## src/rtl/uart_pkg.sv

```systemverilog
// Shared defaults and control-state encoding for the UART receive buffer.
package uart_pkg;

  localparam int DATA_BITS_DEF  = 8;
  localparam int FIFO_DEPTH_DEF = 4;
  localparam int ERR_CNT_W_DEF  = 8;

  // Framing control states, tracking how many data bits are collected.
  typedef enum logic [1:0] {
    ST_IDLE     = 2'd0,
    ST_COLLECT  = 2'd1,
    ST_FULLBYTE = 2'd2
  } rx_state_e;

endpackage

```

## src/rtl/rx_fifo.sv

```systemverilog
// First-word-fall-through byte FIFO: head entry drives rd_data directly
// from storage; a push into a full FIFO is dropped unless a pop frees a slot
// in the same cycle.
module rx_fifo #(
  parameter int DATA_BITS  = 8,
  parameter int FIFO_DEPTH = 4,
  localparam int AW = $clog2(FIFO_DEPTH),
  localparam int CW = AW + 1
) (
  input  logic                 clk,
  input  logic                 rst,
  input  logic                 push_i,
  input  logic [DATA_BITS-1:0] push_data_i,
  input  logic                 pop_req_i,
  output logic [DATA_BITS-1:0] rd_data_o,
  output logic                 rd_valid_o,
  output logic [CW-1:0]        count_o,
  output logic                 drop_o
);

  logic [DATA_BITS-1:0] mem_q [FIFO_DEPTH];
  logic [DATA_BITS-1:0] mem_d [FIFO_DEPTH];
  logic [AW-1:0]        wr_ptr_q, wr_ptr_d;
  logic [AW-1:0]        rd_ptr_q, rd_ptr_d;
  logic [CW-1:0]        count_q, count_d;
  logic                 pop_s, full_s, push_ok_s;

  // Pointer, occupancy and storage next-state; pointers wrap naturally at AW bits.
  always_comb begin
    mem_d     = mem_q;
    wr_ptr_d  = wr_ptr_q;
    rd_ptr_d  = rd_ptr_q;
    count_d   = count_q;
    pop_s     = (count_q != {CW{1'b0}}) && pop_req_i;
    full_s    = (count_q == CW'(FIFO_DEPTH));
    push_ok_s = push_i && (!full_s || pop_s);
    drop_o    = push_i && full_s && !pop_s;
    if (push_ok_s) begin
      mem_d[wr_ptr_q] = push_data_i;
      wr_ptr_d        = wr_ptr_q + AW'(1);
    end else begin
      wr_ptr_d = wr_ptr_q;
    end
    if (pop_s) begin
      rd_ptr_d = rd_ptr_q + AW'(1);
    end else begin
      rd_ptr_d = rd_ptr_q;
    end
    case ({push_ok_s, pop_s})
      2'b10:   count_d = count_q + CW'(1);
      2'b01:   count_d = count_q - CW'(1);
      default: count_d = count_q;
    endcase
  end

  // Storage and pointer registers with synchronous reset.
  always_ff @(posedge clk) begin
    if (rst) begin
      for (int i = 0; i < FIFO_DEPTH; i++) begin
        mem_q[i] <= {DATA_BITS{1'b0}};
      end
      wr_ptr_q <= {AW{1'b0}};
      rd_ptr_q <= {AW{1'b0}};
      count_q  <= {CW{1'b0}};
    end else begin
      mem_q    <= mem_d;
      wr_ptr_q <= wr_ptr_d;
      rd_ptr_q <= rd_ptr_d;
      count_q  <= count_d;
    end
  end

  assign rd_data_o  = mem_q[rd_ptr_q];
  assign rd_valid_o = (count_q != {CW{1'b0}});
  assign count_o    = count_q;

endmodule

```

## src/rtl/rx_frame_buffer.sv

```systemverilog
// UART receive framing: assembles LSB-first data bits, accepts complete
// frames into a FWFT FIFO, and counts rejected frames and overruns.
module rx_frame_buffer
  import uart_pkg::*;
#(
  parameter int DATA_BITS  = DATA_BITS_DEF,
  parameter int FIFO_DEPTH = FIFO_DEPTH_DEF,
  parameter int ERR_CNT_W  = ERR_CNT_W_DEF
) (
  input  logic                            clk,
  input  logic                            rst,
  input  logic                            rx_in,
  input  logic                            shift_en,
  input  logic                            done,
  input  logic                            err,
  input  logic                            rx_ready,
  input  logic                            err_clr,
  output logic [DATA_BITS-1:0]            rx_data,
  output logic                            rx_valid,
  output logic [$clog2(FIFO_DEPTH):0]     fifo_count,
  output logic                            overrun,
  output logic                            overrun_sticky,
  output logic [ERR_CNT_W-1:0]            err_cnt
);

  localparam int BW = $clog2(DATA_BITS + 1);

  rx_state_e            state_q, state_d;
  logic [DATA_BITS-1:0] sr_q, sr_d;
  logic [BW-1:0]        bcnt_q, bcnt_d;
  logic [ERR_CNT_W-1:0] err_cnt_q, err_cnt_d;
  logic                 sticky_q, sticky_d;
  logic                 accept_s, reject_s, push_s, drop_s, frame_end_s;

  // Frame decode: a frame is rejected on err or on done with a short bit count.
  always_comb begin
    frame_end_s = done || err;
    accept_s    = done && !err && (bcnt_q == BW'(DATA_BITS));
    reject_s    = err || (done && (bcnt_q != BW'(DATA_BITS)));
    push_s      = accept_s && !rst;
  end

  // Shift register, bit counter and control state next-state.
  always_comb begin
    sr_d    = sr_q;
    bcnt_d  = bcnt_q;
    state_d = state_q;
    if (shift_en) begin
      sr_d = {rx_in, sr_q[DATA_BITS-1:1]};
    end else begin
      sr_d = sr_q;
    end
    if (frame_end_s) begin
      bcnt_d = {BW{1'b0}};
    end else if (shift_en && (bcnt_q != BW'(DATA_BITS))) begin
      bcnt_d = bcnt_q + BW'(1);
    end else begin
      bcnt_d = bcnt_q;
    end
    case (state_q)
      ST_IDLE: begin
        if (frame_end_s) begin
          state_d = ST_IDLE;
        end else if (shift_en) begin
          state_d = (DATA_BITS == 1) ? ST_FULLBYTE : ST_COLLECT;
        end else begin
          state_d = ST_IDLE;
        end
      end
      ST_COLLECT: begin
        if (frame_end_s) begin
          state_d = ST_IDLE;
        end else if (shift_en && (bcnt_q == BW'(DATA_BITS - 1))) begin
          state_d = ST_FULLBYTE;
        end else begin
          state_d = ST_COLLECT;
        end
      end
      ST_FULLBYTE: begin
        if (frame_end_s) begin
          state_d = ST_IDLE;
        end else begin
          state_d = ST_FULLBYTE;
        end
      end
      default: state_d = ST_IDLE;
    endcase
  end

  // Error counter and overrun flag; a clear coinciding with a new event keeps that event.
  always_comb begin
    err_cnt_d = err_cnt_q;
    sticky_d  = sticky_q;
    if (err_clr) begin
      err_cnt_d = reject_s ? ERR_CNT_W'(1) : {ERR_CNT_W{1'b0}};
      sticky_d  = drop_s;
    end else begin
      if (reject_s && (err_cnt_q != {ERR_CNT_W{1'b1}})) begin
        err_cnt_d = err_cnt_q + ERR_CNT_W'(1);
      end else begin
        err_cnt_d = err_cnt_q;
      end
      sticky_d = sticky_q || drop_s;
    end
  end

  // Framing and counter registers with synchronous reset.
  always_ff @(posedge clk) begin
    if (rst) begin
      state_q   <= ST_IDLE;
      sr_q      <= {DATA_BITS{1'b0}};
      bcnt_q    <= {BW{1'b0}};
      err_cnt_q <= {ERR_CNT_W{1'b0}};
      sticky_q  <= 1'b0;
    end else begin
      state_q   <= state_d;
      sr_q      <= sr_d;
      bcnt_q    <= bcnt_d;
      err_cnt_q <= err_cnt_d;
      sticky_q  <= sticky_d;
    end
  end

  rx_fifo #(
    .DATA_BITS  (DATA_BITS),
    .FIFO_DEPTH (FIFO_DEPTH)
  ) u_rx_fifo (
    .clk         (clk),
    .rst         (rst),
    .push_i      (push_s),
    .push_data_i (sr_q),
    .pop_req_i   (rx_ready),
    .rd_data_o   (rx_data),
    .rd_valid_o  (rx_valid),
    .count_o     (fifo_count),
    .drop_o      (drop_s)
  );

  assign overrun        = drop_s;
  assign overrun_sticky = sticky_q;
  assign err_cnt        = err_cnt_q;

endmodule

```

## config.mk

```make
export PLATFORM = asap7
export DESIGN_NAME = rx_frame_buffer
export DESIGN_NICKNAME = d
export VERILOG_FILES = /design/src/rtl/uart_pkg.sv /design/src/rtl/rx_fifo.sv /design/src/rtl/rx_frame_buffer.sv
export SDC_FILE = /design/constraint.sdc
export NUM_CORES = 1
export LEC_CHECK = 0
export BUFFER_PORTS_ARGS = -buffer_cell BUFx2_ASAP7_75t_R
export CAP_MARGIN = 30
export CORE_ASPECT_RATIO = 0.75
export CORE_MARGIN = 1.2
export CORE_UTILIZATION = 35
export CORNER = BC
export CTS_CLUSTER_SIZE = 40
export DETAILED_ROUTE_END_ITERATION = 6
export PLACE_DENSITY = 0.58
export SLEW_MARGIN = 20
export SYNTH_ARGS = -nofsm -noshare
export SYNTH_HDL_FRONTEND = slang
export SYNTH_SLANG_ARGS = --single-unit
```

## constraint.sdc

```tcl
# times in ps, capacitances in fF
create_clock -name clk -period 320 [get_ports clk]
set_input_delay 16 -clock clk [delete_from_list [all_inputs] [get_ports clk]]
set_output_delay 16 -clock clk [all_outputs]
set_load 0.5 [all_outputs]
```

# Word level (Yosys, flattened, before mapping)
# Cells that the tools add are included.
# Widths: inputs -> output; s select.
dict set report word_totals {
  register_bits 60
}
dict set report op_classes {
  bitwise 2
  mux 11
  eq_ne 6
  n_lt_le_gt_ge 3
  n_addsub 6
  n_reduce_logical 23
}
# op count
set ops {}
lappend ops {{$mux 8} 5}
lappend ops {{$bwmux 32} 1}
lappend ops {{$bmux 8 s2} 1}
lappend ops {{$demux 8 s2} 1}
lappend ops {{$logic_and 1x1->1} 11}
lappend ops {{$add 8x1->8 const B} 1}
lappend ops {{$ne 8x8->1 const B} 1}
lappend ops {{$ge 3x3->1 const B} 2}
lappend ops {{$not 2->3} 2}
lappend ops {{$pmux 3 s2} 1}
lappend ops {{$add 2x1->2 const B} 2}
lappend ops {{$add 4x1->4 const B} 1}
lappend ops {{$eq 4x4->1 const B} 1}
lappend ops {{$logic_not 1->1} 4}
lappend ops {{$logic_or 1x1->1} 4}
lappend ops {{$ne 4x4->1 const B} 1}
lappend ops {{$reduce_bool 2->1} 2}
lappend ops {{$add 3x1->3 const B} 1}
lappend ops {{$eq 3x3->1 const B} 1}
lappend ops {{$lt 3x1->1 const B} 1}
lappend ops {{$reduce_bool 3->1} 1}
lappend ops {{$sub 3x1->3 const B} 1}
lappend ops {{$eq 2x1->1 const B} 1}
lappend ops {{$eq 2x2->1 const B} 1}
lappend ops {{other kinds (2)} 3}

# Logic depth before layout (Yosys ltp)
# Gate-level depths: netlist (run 1).
dict set report logic_depth {
  word_depth 8
  depth_mapped 8
  depth_no_buf 5
}

# Hierarchy
# From an unflattened synthesis (run 1), not the netlist that was laid out.
dict set report unflattened {
  cells_unflattened 343
  area_unflattened_um2 45.023
}
# module n_inst area_each_um2 cells_each
set modules_own_cells {}
lappend modules_own_cells {rx_fifo 1 30.953 231}
lappend modules_own_cells {rx_frame_buffer 1 14.070 112}

# Worst setup path after synthesis (run 1)
# OpenSTA, ideal clock, no wires.
dict set report synth_timing {
  kind {register to register}
  from {register bcnt_q[0]}
  to {register u_rx_fifo.mem_q[13] in the netlist's numbering}
  setup_time_ps 15.2
  path_buffers 3
  t_arrival_ps 195.1
  path_stages_with_launch 9
  synth_period_minus_slack_ps 210.3
  setup_slack_ps 109.7
  required_time_ps 304.8
  cell_sequence {DFFHQNx1 -> BUFx3 -> NAND2x1 -> OR5x1 -> OR4x1 -> BUFx6f -> BUFx12f -> NAND2x1 -> OA211x2}
}
dict set report synth_via {
  elab_chain_len 4
}
# item line_no
set synth_lines {}
lappend synth_lines {{from (decl)} rx_frame_buffer.sv:30} ;# logic [BW-1:0] bcnt_q, bcnt_d;
lappend synth_lines {{from (signal assigned)} rx_frame_buffer.sv:112} ;# bcnt_q <= {BW{1'b0}};
lappend synth_lines {{from (signal assigned)} rx_frame_buffer.sv:118} ;# bcnt_q <= bcnt_d;
lappend synth_lines {{$eq 4x4->1} rx_frame_buffer.sv:38} ;# accept_s = done && !err && (bcnt_q == BW'(DATA_BITS));
lappend synth_lines {{$logic_and 1x1->1} rx_frame_buffer.sv:38}
lappend synth_lines {{$logic_and 1x1->1} rx_frame_buffer.sv:40} ;# push_s = accept_s && !rst;
lappend synth_lines {{$logic_and 1x1->1} rx_fifo.sv:36} ;# push_ok_s = push_i && (!full_s || pop_s);
lappend synth_lines {{to (signal, indexed assignment)} rx_fifo.sv:60} ;# mem_q[i] <= {DATA_BITS{1'b0}};
lappend synth_lines {{to (signal assigned)} rx_fifo.sv:66} ;# mem_q <= mem_d;
lappend synth_lines {{to (decl)} rx_fifo.sv:21} ;# logic [DATA_BITS-1:0] mem_q [FIFO_DEPTH];
# No other way between the ends.
# A chain may end at the register's enable or synchronous reset.

# Worst setup path in the final report (run 1)
dict set report layout_timing {
  from {register u_rx_fifo.rd_ptr_q[1]}
  to {output rx_data[5]}
}
dict set report layout_via {
  elab_chain_len 4
}
# item line_no
set layout_lines {}
lappend layout_lines {{from (decl)} rx_fifo.sv:24} ;# logic [AW-1:0] rd_ptr_q, rd_ptr_d;
lappend layout_lines {{from (signal assigned)} rx_fifo.sv:63} ;# rd_ptr_q <= {AW{1'b0}};
lappend layout_lines {{from (signal assigned)} rx_fifo.sv:68} ;# rd_ptr_q <= rd_ptr_d;
lappend layout_lines {{$not 2->3 (not written as such)} rx_fifo.sv:73} ;# assign rd_data_o = mem_q[rd_ptr_q];
lappend layout_lines {{$bmux 8 s2} rx_fifo.sv:73}
lappend layout_lines {{$mux 8 (not written as such) (2 in a row)} rx_fifo.sv:73}
lappend layout_lines {{to (decl)} rx_frame_buffer.sv:18} ;# output logic [DATA_BITS-1:0] rx_data,
# No other way between the ends. The select of a mux whose other input is x is not followed.

==> flow_summary.json, run 1 <==
{
  "status": "finished, final reports clean",
  "design.die.area_um2": 185.2,
  "maxSlewHeadroom_pct": 56.19,
  "ys_ff_latch": 60,
  "grt_pass1_wl_um": 1275,
  "most-common-layout-cells": "DFFHQNx1, INVx1, NAND2x1",
  "core_um2": 121.5,
  "finalHoldViolations": 0,
  "via_per_inst": 6.712,
  "power_density_mw_per_mm2": 11090,
  "hpwl_um": 569.9,
  "fp-row-count": 35,
  "globalplace.congestion": 0.5287,
  "netlist_area_um2": 43.83,
  "path_clk_slew_ps": 15,
  "via_count": 2886,
  "worst_pin_slew_ps": 140.2,
  "combinationalPowerShare_pct": 5.9,
  "finalSetupViolations": 0,
  "clockBufferDepth": 2,
  "wirelength_um": 809,
  "p_int_uw": 407.9,
  "synthesis.nets": 341,
  "peakVddDrop_mv": 2.167,
  "ys_seq_area_share_pct": 39.92,
  "drtPass1Iterations": 3,
  "drv_slew": 0,
  "cp-end-kind": "output pin",
  "start_util_pct": 36.09,
  "cts_inserted_buffers": 9,
  "switching_share_pct": 23.00,
  "layout-drive-gt1-share_pct": 33.33,
  "grt_overflow_total": 0,
  "grt_max_degree": 32,
  "hp-start": "err_clr",
  "r2r-end": "u_rx_fifo.mem_q[9]",
  "wl_per_cell_um": 1.881,
  "rsz0062_at_grt": "false",
  "diodes": 0,
  "port_buffers": 29,
  "cts-root-buf": "BUFx4",
  "clock-sinks": 60,
  "critPathKind": "reg2out",
  "clkLatencyLatePin_ps": 45,
  "cp_max_fo": 20,
  "htree_levels": 3,
  "yosysUniqueCellTypes": 28,
  "holdPathStages": 4,
  "r2r_setup_slack_ps": 80,
  "area_growth_pct": 8.950,
  "grt_use_total_pct": 5.522,
  "reg2reg_depth": 5,
  "p_clk_share_pct": 39.4,
  "io_pins": 30,
  "first_global_vias": 2544,
  "die_x_um": 15.32,
  "r2r-start": "bcnt_q[0]",
  "fin_worst_skew_ps": 2.304,
  "final_common_cell": "DFFHQNx1",
  "hold_end": "err_cnt[3]",
  "drcViolationCount": 0,
  "p_sw_uw": 121.9,
  "dr.first_iter.drc_count": 47,
  "ant_nets": 0,
  "hp-class": "in2reg",
  "power_frac_seq_pct": 54.7,
  "layout.cells.non_filler": 430,
  "fin_tns_setup_ps": 0,
  "fin_crit_ps": 248.1,
  "placedCellCount": 412,
  "cp.required_ps": 304,
  "ctsResizeCount": 0,
  "finalNetCount": 365,
  "fmax_mhz": 4031,
  "startpoint_type": "register",
  "cts_setup_buffers": 0,
  "final_util_pct": 39.32,
  "period_share_pct": 77.53,
  "die_y_um": 12.09,
  "ys_warn_count": 1,
  "cts_tree": "built",
  "syn_avg_cell_area_um2": 0.1316,
  "synth_cells": 333,
  "critPathArrivalTime_ps": 232,
  "power_leakage_nw": 29.53,
  "max_cap_viol_count": 0
}
==> sequential cells by signal, summed over array words and instances (netlist names) <==
register	count
bcnt_q	4
err_cnt	8
overrun_sticky	1
sr_q	8
u_rx_fifo.count_o	3
u_rx_fifo.mem_q	32
u_rx_fifo.rd_ptr_q	2
u_rx_fifo.wr_ptr_q	2
==> layer usage <==
metal  routed length [um]  GRT usage, %  share of wire, %
M4                     57         2.437               7.0
M6                      0             0                 0
M2                    410         15.28                51
M3                    317         8.118                39
M7                      0             0                 0
M5                     24         1.681               3.0
==> metrics by stage <==
step                worst slack [ps]  hold slack [ps]  area (um2)  total power [mW]
floorplan                      109.7            11.26       43.83            0.3238
global placement               80.62            28.31       45.93            0.3299
detailed placement             79.05            28.79       45.93            0.3299
CTS                            71.66           0.5327       47.68            0.5329
global route                   59.62            1.105       47.75            0.5436
finish                         71.90            2.750       47.75            0.5298
==> power groups by stage <==
stage               Combinational [mW]  Clock (mW)  Sequential, mW
global route                    0.0330       0.221           0.290
floorplan                       0.0253           0           0.299
detailed placement              0.0303           0           0.300
global placement                0.0304           0           0.300
finish                          0.0312       0.209           0.290
CTS                             0.0312       0.212           0.290
==> cell usage after synthesis (all sizes together) <==
master  number  area [um2]
DFFHQN      60       17.50
INV         47       2.056
NAND2       40       3.558
OA211       36       4.199
BUF         22       2.231
AO21        21       1.837
AND2        19       1.662
NOR2        17       1.487
AOI221      16       3.266
AND3        11      0.9623
OR3         10      0.8748
XNOR2        6      0.9623
OAI21        5      0.5832
OA21         4      0.4082
OR2          4      0.3499
OR4          4      0.4082
AND4         3      0.3062
OR5          2      0.2333
AND5         1      0.1166
AOI211       1      0.1750
AOI21        1      0.1166
NAND3        1      0.1604
NOR3         1      0.1604
OA31         1      0.2187
==> worst max-delay path by stage <==
stage / start / end / slack (ps) / cells after the start
3_5_place_dp: bcnt_q[0] / u_rx_fifo.mem_q[9] / 79 / 5
2_1_floorplan: bcnt_q[0] / u_rx_fifo.mem_q[13] / 110 / 8
4_1_cts: u_rx_fifo.rd_ptr_q[1] / rx_data[2] / 72 / 5
3_3_place_gp: bcnt_q[0] / u_rx_fifo.mem_q[15] / 81 / 5
5_1_grt: u_rx_fifo.rd_ptr_q[1] / rx_data[5] / 60 / 5
6_report: u_rx_fifo.rd_ptr_q[1] / rx_data[5] / 72 / 5
==> worst max-delay path, cell delays in order, from the launching register on <==
cell and delay [ps]:
DFFHQNx1 75, BUFx3 41, NAND2x1 8, OA211x2 26, AO21x1 16, BUFx2 13
==> cell families after synthesis <==
| kind of cell | count (synthesis) | share of synthesized area [%] |
|---|---|---|
| XOR/XNOR | 6 | 2.196 |
| AND/OR/NAND/NOR | 113 | 23.45 |
| AO/OA/AOI/OAI | 85 | 24.65 |
| buffers and inverters | 69 | 9.780 |
| flip-flops | 60 | 39.92 |
==> what timing repair did <==
action / CTS / global route
endpoints found under the hold margin: 3 / 1
hold buffers: 3 / 1
setup endpoints to repair: 0 / 0
==> area by class of cell <==
| class | count | area [um2] |
|---|---|---|
| clock buffer | 13 | 1.458 |
| clock inverter | 1 | 0.07290 |
| fill | 591 | 73.70 |
| inverter | 47 | 2.056 |
| multi-input combinational | 204 | 22.05 |
| sequential | 60 | 17.50 |
| tap | 70 | 2.041 |
| timing repair buffer | 35 | 2.581 |
(Power assumes the default switching activity.)
==> inputs of run 2 (changes only) <==
--- a/config.mk
+++ b/config.mk
@@ -5,6 +5,7 @@
 export SDC_FILE = /design/constraint.sdc
 export NUM_CORES = 1
 export LEC_CHECK = 0
+export ABC_AREA = 1
 export BUFFER_PORTS_ARGS = -buffer_cell BUFx2_ASAP7_75t_R
 export CAP_MARGIN = 30
 export CORE_ASPECT_RATIO = 0.75
==> constraint.sdc (replaced) <==
# times in ps, capacitances in fF
create_clock -name clk -period 230 [get_ports clk]
set_input_delay 11.5 -clock clk [delete_from_list [all_inputs] [get_ports clk]]
set_output_delay 11.5 -clock clk [all_outputs]
set_load 0.5 [all_outputs]
==> run 2 against run 1 <==
  * Global-route usage is essentially flat
  * Highest routed layer unchanged
  * Critical path depth grew 1
  * Area after synthesis grew 3.4%
  * Critical path type is now reg2reg
  * Power grew 98%
  * Critical endpoint is now u_rx_fifo.mem_q[1]
==> flow_summary.json, run 2 <==
{
  "status": "finished, final reports clean",
  "drv_slew": 0,
  "reg2reg_depth": 6,
  "grt_use_total_pct": 5.484,
  "placedCellCount": 454,
  "start_util_pct": 36.69,
  "grt_pass1_wl_um": 1336,
  "synth_flop_cell": "DFFHQNx1",
  "hpwl_um": 573.4,
  "cts_tree": "built",
  "most-common-layout-cells": "DFFHQNx1, INVx1, OA21x2",
  "synthTopCellsByArea": "DFFHQNx1, OA21x2, AOI21x1",
  "routed-wl-m4_um": 48,
  "wirelength_um": 812,
  "peakVddDrop_mv": 5.578,
  "fin_tns_setup_ps": 0,
  "holdPathStages": 4,
  "r2r_setup_slack_ps": 22,
  "drcViolationCount": 0,
  "netlist.top_cell.by_area": "DFFHQNx1",
  "cts_inserted_buffers": 9,
  "globalplace.congestion": 0.5455,
  "cp-end-kind": "register",
  "clkLatencyLatePin_ps": 46,
  "placed_area_um2": 48.55,
  "grt_overflow_total": 0,
  "via_per_inst": 6.197,
  "ys_warn_count": 1,
  "final_common_cell": "DFFHQNx1",
  "nFillCells": 633,
  "worst_pin_slew_ps": 101.1,
  "die_x_um": 15.54,
  "r2r-start": "u_rx_fifo.count_o[0]",
  "final_util_pct": 41.31,
  "yosysMostFrequentCell": "DFFHQNx1",
  "ys_seq_area_share_pct": 38.61,
  "design.die.area_um2": 190.4,
  "layout.cells.non_filler": 476,
  "clock-sinks": 60,
  "synth_cells": 365,
  "critPathKind": "reg2reg",
  "power_leakage_nw": 32.70,
  "finalNetCount": 409,
  "finalSetupViolations": 0,
  "port_buffers": 29,
  "regMostFlops": "u_rx_fifo.mem_q",
  "final_cell_area_um2": 51.02,
  "drtPass1Iterations": 4,
  "critPathArrivalTime_ps": 252,
  "fin_worst_skew_ps": 2.885,
  "route.m3.wl_um": 345,
  "first_global_vias": 2818,
  "synth_top_area_share_pct": 38.61,
  "m2_length_um": 393,
  "seqCellArea_um2": 17.50,
  "dr.first_iter.drc_count": 37,
  "async_flop_share_pct": 0,
  "cp.required_ps": 275,
  "maxSlewHeadroom_pct": 68.42,
  "largest_register_ffs": 32,
  "die_y_um": 12.25,
  "area_growth_pct": 12.58,
  "ys_ff_latch": 60,
  "whs_ps": 6.032,
  "fp-row-count": 35,
  "cp_max_fo": 16,
  "dp_slack_ps": 20.36,
  "cts_setup_buffers": 0,
  "diodes": 0,
  "netlist_area_um2": 45.32,
  "period_share_pct": 90.38,
  "finalHoldViolations": 0,
  "wl_per_cell_um": 1.706,
  "yosysUniqueCellTypes": 24,
  "max_cap_viol_count": 0,
  "grt_max_degree": 28,
  "ant_nets": 0,
  "fmax_mhz": 4811,
  "fin_ws_ps": 22.13,
  "r2r-end": "u_rx_fifo.mem_q[1]",
  "startpoint_type": "register",
  "path_clk_slew_ps": 15,
  "synthTopCellsByCount": "DFFHQNx1, INVx1, OA21x2, AO21x1, NOR2x1",
  "syn_avg_cell_area_um2": 0.1242,
  "cts-root-buf": "BUFx4",
  "via_count": 2950,
  "clockBufferDepth": 2,
  "power_density_mw_per_mm2": 20600,
  "crit_path_start": "u_rx_fifo.count_o[0]",
  "hp-class": "in2reg",
  "layout-drive-gt1-share_pct": 37.44,
  "htree_levels": 3,
  "multi_input_area_um2": 24.03,
  "endpoint": "u_rx_fifo.mem_q[1]",
  "power_mw": 1.051,
  "synthesis.nets": 373,
  "fin_crit_ps": 207.9,
  "rsz0062_at_grt": "false",
  "io_pins": 30,
  "core_um2": 123.5
}
-- run 2: kinds of logic after synthesis --
group / synth area share, %
XOR/XNOR: 1.062
flip-flops: 38.61
buffers and inverters: 8.366
AND/OR/NAND/NOR: 23.29
AO/OA/AOI/OAI: 28.67
-- run 2: power by group --
group          leakage (nW)  total, mW  switching, mW  internal, mW
Clock                  1.69      0.358          0.158         0.200
Sequential             9.85      0.442         0.0239         0.419
Combinational          21.2      0.250          0.138         0.112
-- run 2: repair_timing --
action / 4_1_cts / 5_1_grt
endpoints found under the hold margin: 6 / 0
hold buffers: 6 / 0
resized for setup: 0 / 0
-- run 2: area by class of cell --
| cell class | instances | share of cell area [%] |
|---|---|---|
| clock buffer | 12 | 3.344 |
| clock inverter | 4 | 0.6288 |
| inverter | 56 | 4.830 |
| multi-input combinational | 235 | 47.10 |
| sequential | 60 | 34.30 |
| tap | 70 | 4.001 |
| timing repair buffer | 39 | 5.802 |
-- run 2: critical path, stage by stage, from the launching register on --
cell and delay, ps:
DFFHQNx1 55, NAND2x2 27, NOR3x2 18, NOR2x2 25, NAND2x2 31, AND2x2 27, OA21x2 16
-- run 2: worst min-delay path by stage --
stage                      end  startpoint
global route         bcnt_q[0]         err
global placement    err_cnt[0]     err_clr
finish               bcnt_q[2]         err
detailed placement  err_cnt[0]     err_clr
CTS                  bcnt_q[2]         err
floorplan           err_cnt[0]     err_clr
-- run 2: layer usage --
metal / track usage, % / part of all wire, % / up-vias
M1: - / - / 1242
M3: 9.515 / 42 / 100
M6: 0 / 0 / 0
M4: 1.989 / 5.9 / 34
M2: 13.73 / 48 / 1574
M7: 0 / 0 / -
M5: 1.608 / 3.0 / 0
==> inputs of run 3 (changes only) <==
--- a/config.mk
+++ b/config.mk
@@ -14,6 +14,7 @@
 export CORNER = BC
 export CTS_CLUSTER_SIZE = 40
 export DETAILED_ROUTE_END_ITERATION = 6
+export HOLD_SLACK_MARGIN = 10.0
 export PLACE_DENSITY = 0.58
 export SLEW_MARGIN = 20
 export SYNTH_ARGS = -nofsm -noshare
==> run 3 against run 2 <==
  * Design area rose by 1.3%
  * Register-to-register slack barely moved
  * First-iteration DRC count decreased by 19%
  * Clock skew is essentially flat
  * Cell count increased by 1.9%
  * Non-clock buffer count increased by 9
  * Clock-buffer cell count did not move
  * Global-route usage about the same
  * Critical path type unchanged
  * Critical endpoint unchanged
==> flow_summary.json, run 3 (synthesis gave the netlist of run 2 again) <==
{
  "status": "finished, final reports clean",
  "cpPeakStageDelay_ps": 55,
  "finalSetupViolations": 0,
  "cts_inserted_buffers": 9,
  "htree_levels": 3,
  "maxSlewHeadroom_pct": 68.70,
  "grt_max_degree": 28,
  "drcViolationCount": 0,
  "cts-root-buf": "BUFx4",
  "clockBufferDepth": 2,
  "fmax_mhz": 4800,
  "startpoint_type": "register",
  "final_cell_area_um2": 51.67,
  "cp_top_family": "simple AND/OR/NAND/NOR gates",
  "crit_path_start": "u_rx_fifo.count_o[0]",
  "fin_tns_setup_ps": 0,
  "r2r_setup_slack_ps": 22,
  "critPathBufInv": 0,
  "peakVddDrop_mv": 5.589,
  "io_pins": 30,
  "grt_overflow_total": 0,
  "clock-sinks": 60,
  "critPathKind": "reg2reg",
  "clkLatencyLatePin_ps": 46,
  "routed-wl-m4_um": 49,
  "wl_per_cell_um": 1.695,
  "diodes": 0,
  "start_util_pct": 36.69,
  "reg2reg_depth": 6,
  "globalplace.congestion": 0.5455,
  "path_common_cell": "NAND2x2",
  "route.m3.wl_um": 349,
  "port_buffers": 29,
  "grt_use_total_pct": 5.531,
  "p_int_uw": 733.4,
  "fin_crit_ps": 208.3,
  "finalNetCount": 418,
  "worstSetupPathDepth": 6,
  "switching_share_pct": 30.50,
  "combinationalPowerShare_pct": 24.1,
  "first_global_vias": 2847,
  "power_frac_seq_pct": 41.9,
  "cts_tree": "built",
  "regMostFlops": "u_rx_fifo.mem_q",
  "fin_worst_skew_ps": 2.845,
  "via_count": 3009,
  "wirelength_um": 822,
  "m2_length_um": 397,
  "path_clk_slew_ps": 16,
  "p_sw_uw": 321.8,
  "power_density_mw_per_mm2": 20420,
  "power_leakage_nw": 33.10,
  "r2r-start": "u_rx_fifo.count_o[0]",
  "grt_pass1_wl_um": 1349,
  "final_common_cell": "DFFHQNx1",
  "max_cap_viol_count": 0,
  "holdPathStages": 3,
  "most-common-layout-cells": "DFFHQNx1, INVx1, OA21x2",
  "whs_ps": 11.36,
  "critical_path.slowest_cell": "DFFHQNx1",
  "hold_end": "err_cnt[5]",
  "critPathArrivalTime_ps": 253,
  "design.die.area_um2": 190.4,
  "finalHoldViolations": 0,
  "hp-start": "rst",
  "period_share_pct": 90.57,
  "layout-drive-gt1-share_pct": 38.80,
  "p_clk_share_pct": 34.0,
  "r2r-end": "u_rx_fifo.mem_q[1]",
  "cp-end-kind": "register",
  "cts_setup_buffers": 0,
  "area_growth_pct": 14.03,
  "drtPass1Iterations": 4,
  "fp-row-count": 35,
  "die_x_um": 15.54,
  "ant_nets": 0,
  "hp-class": "in2reg",
  "cp.required_ps": 275,
  "placed_area_um2": 48.55,
  "worstPathCellList": "NAND2x2 -> NOR3x2 -> NOR2x2 -> NAND2x2 -> AND2x2 -> OA21x2",
  "cp_max_fo": 16,
  "largest_register_ffs": 32,
  "dr.first_iter.drc_count": 30,
  "drv_slew": 0,
  "rsz0062_at_grt": "false",
  "die_y_um": 12.25,
  "hpwl_um": 573.4,
  "via_per_inst": 6.204,
  "worst_pin_slew_ps": 100.2,
  "core_um2": 123.5
}
[run 3: cell count changes in the layout (fill, tap and decap cells not counted), sizes merged]
| cell | change |
|---|---|
| BUF | +9 |
[run 3: worst register-to-register path: stages (launching register included)]
cell and delay [ps]:
DFFHQNx1 55, NAND2x2 27, NOR3x2 18, NOR2x2 26, NAND2x2 33, AND2x2 32, OA21x2 16
[run 3: what timing repair did]
action	in CTS	in global routing
hold endpoints to repair	24	0
hold buffers	15	0
gates resized for setup	0	0
[run 3: worst max path at each step]
stage,slack (ps),end
floorplan,31,u_rx_fifo.mem_q[29]
global placement,21,u_rx_fifo.mem_q[0]
detailed placement,20,u_rx_fifo.mem_q[1]
CTS,20,rx_data[5]
global route,13,rx_data[1]
finish,22,u_rx_fifo.mem_q[1]
[run 3: final cells by class]
class / instances / area [um2]
flip-flops and latches: 60 / 17.50
multi-input cells: 235 / 24.03
fillers: 632 / 71.82
repair buffers: 48 / 3.616
inverters: 56 / 2.464
clock inverters: 4 / 0.3208
clock buffers: 12 / 1.706
well taps: 70 / 2.041
[run 3: metal layers]
metal  vias to the layer above  GRT usage [%]  part of all wire, %
M7                           -              0                    0
M6                           0              0                    0
M5                           0          1.608                  3.0
M4                          34          1.989                  6.0
M3                         108          9.563                   42
M2                        1607          13.91                   48
M1                        1260              -                    -
[run 3: per-stage QoR]
stage,power (mW),utilization (%),worst slack [ps],cells
6_report,1.055,41.84,21.68,485
5_1_grt,1.084,41.84,13.43,485
4_1_cts,1.064,41.84,20.42,485
3_5_place_dp,0.7067,39.32,20.36,454
2_1_floorplan,0.6541,-,31.36,365
3_3_place_gp,0.7063,39.32,21.32,454
[run 3: power groups by stage]
stage               Combinational, mW  Clock (mW)  Sequential, mW
floorplan                       0.199           0           0.455
global placement                0.250           0           0.457
global route                    0.267       0.374           0.444
finish                          0.254       0.359           0.442
CTS                             0.256       0.365           0.442
detailed placement              0.250           0           0.457
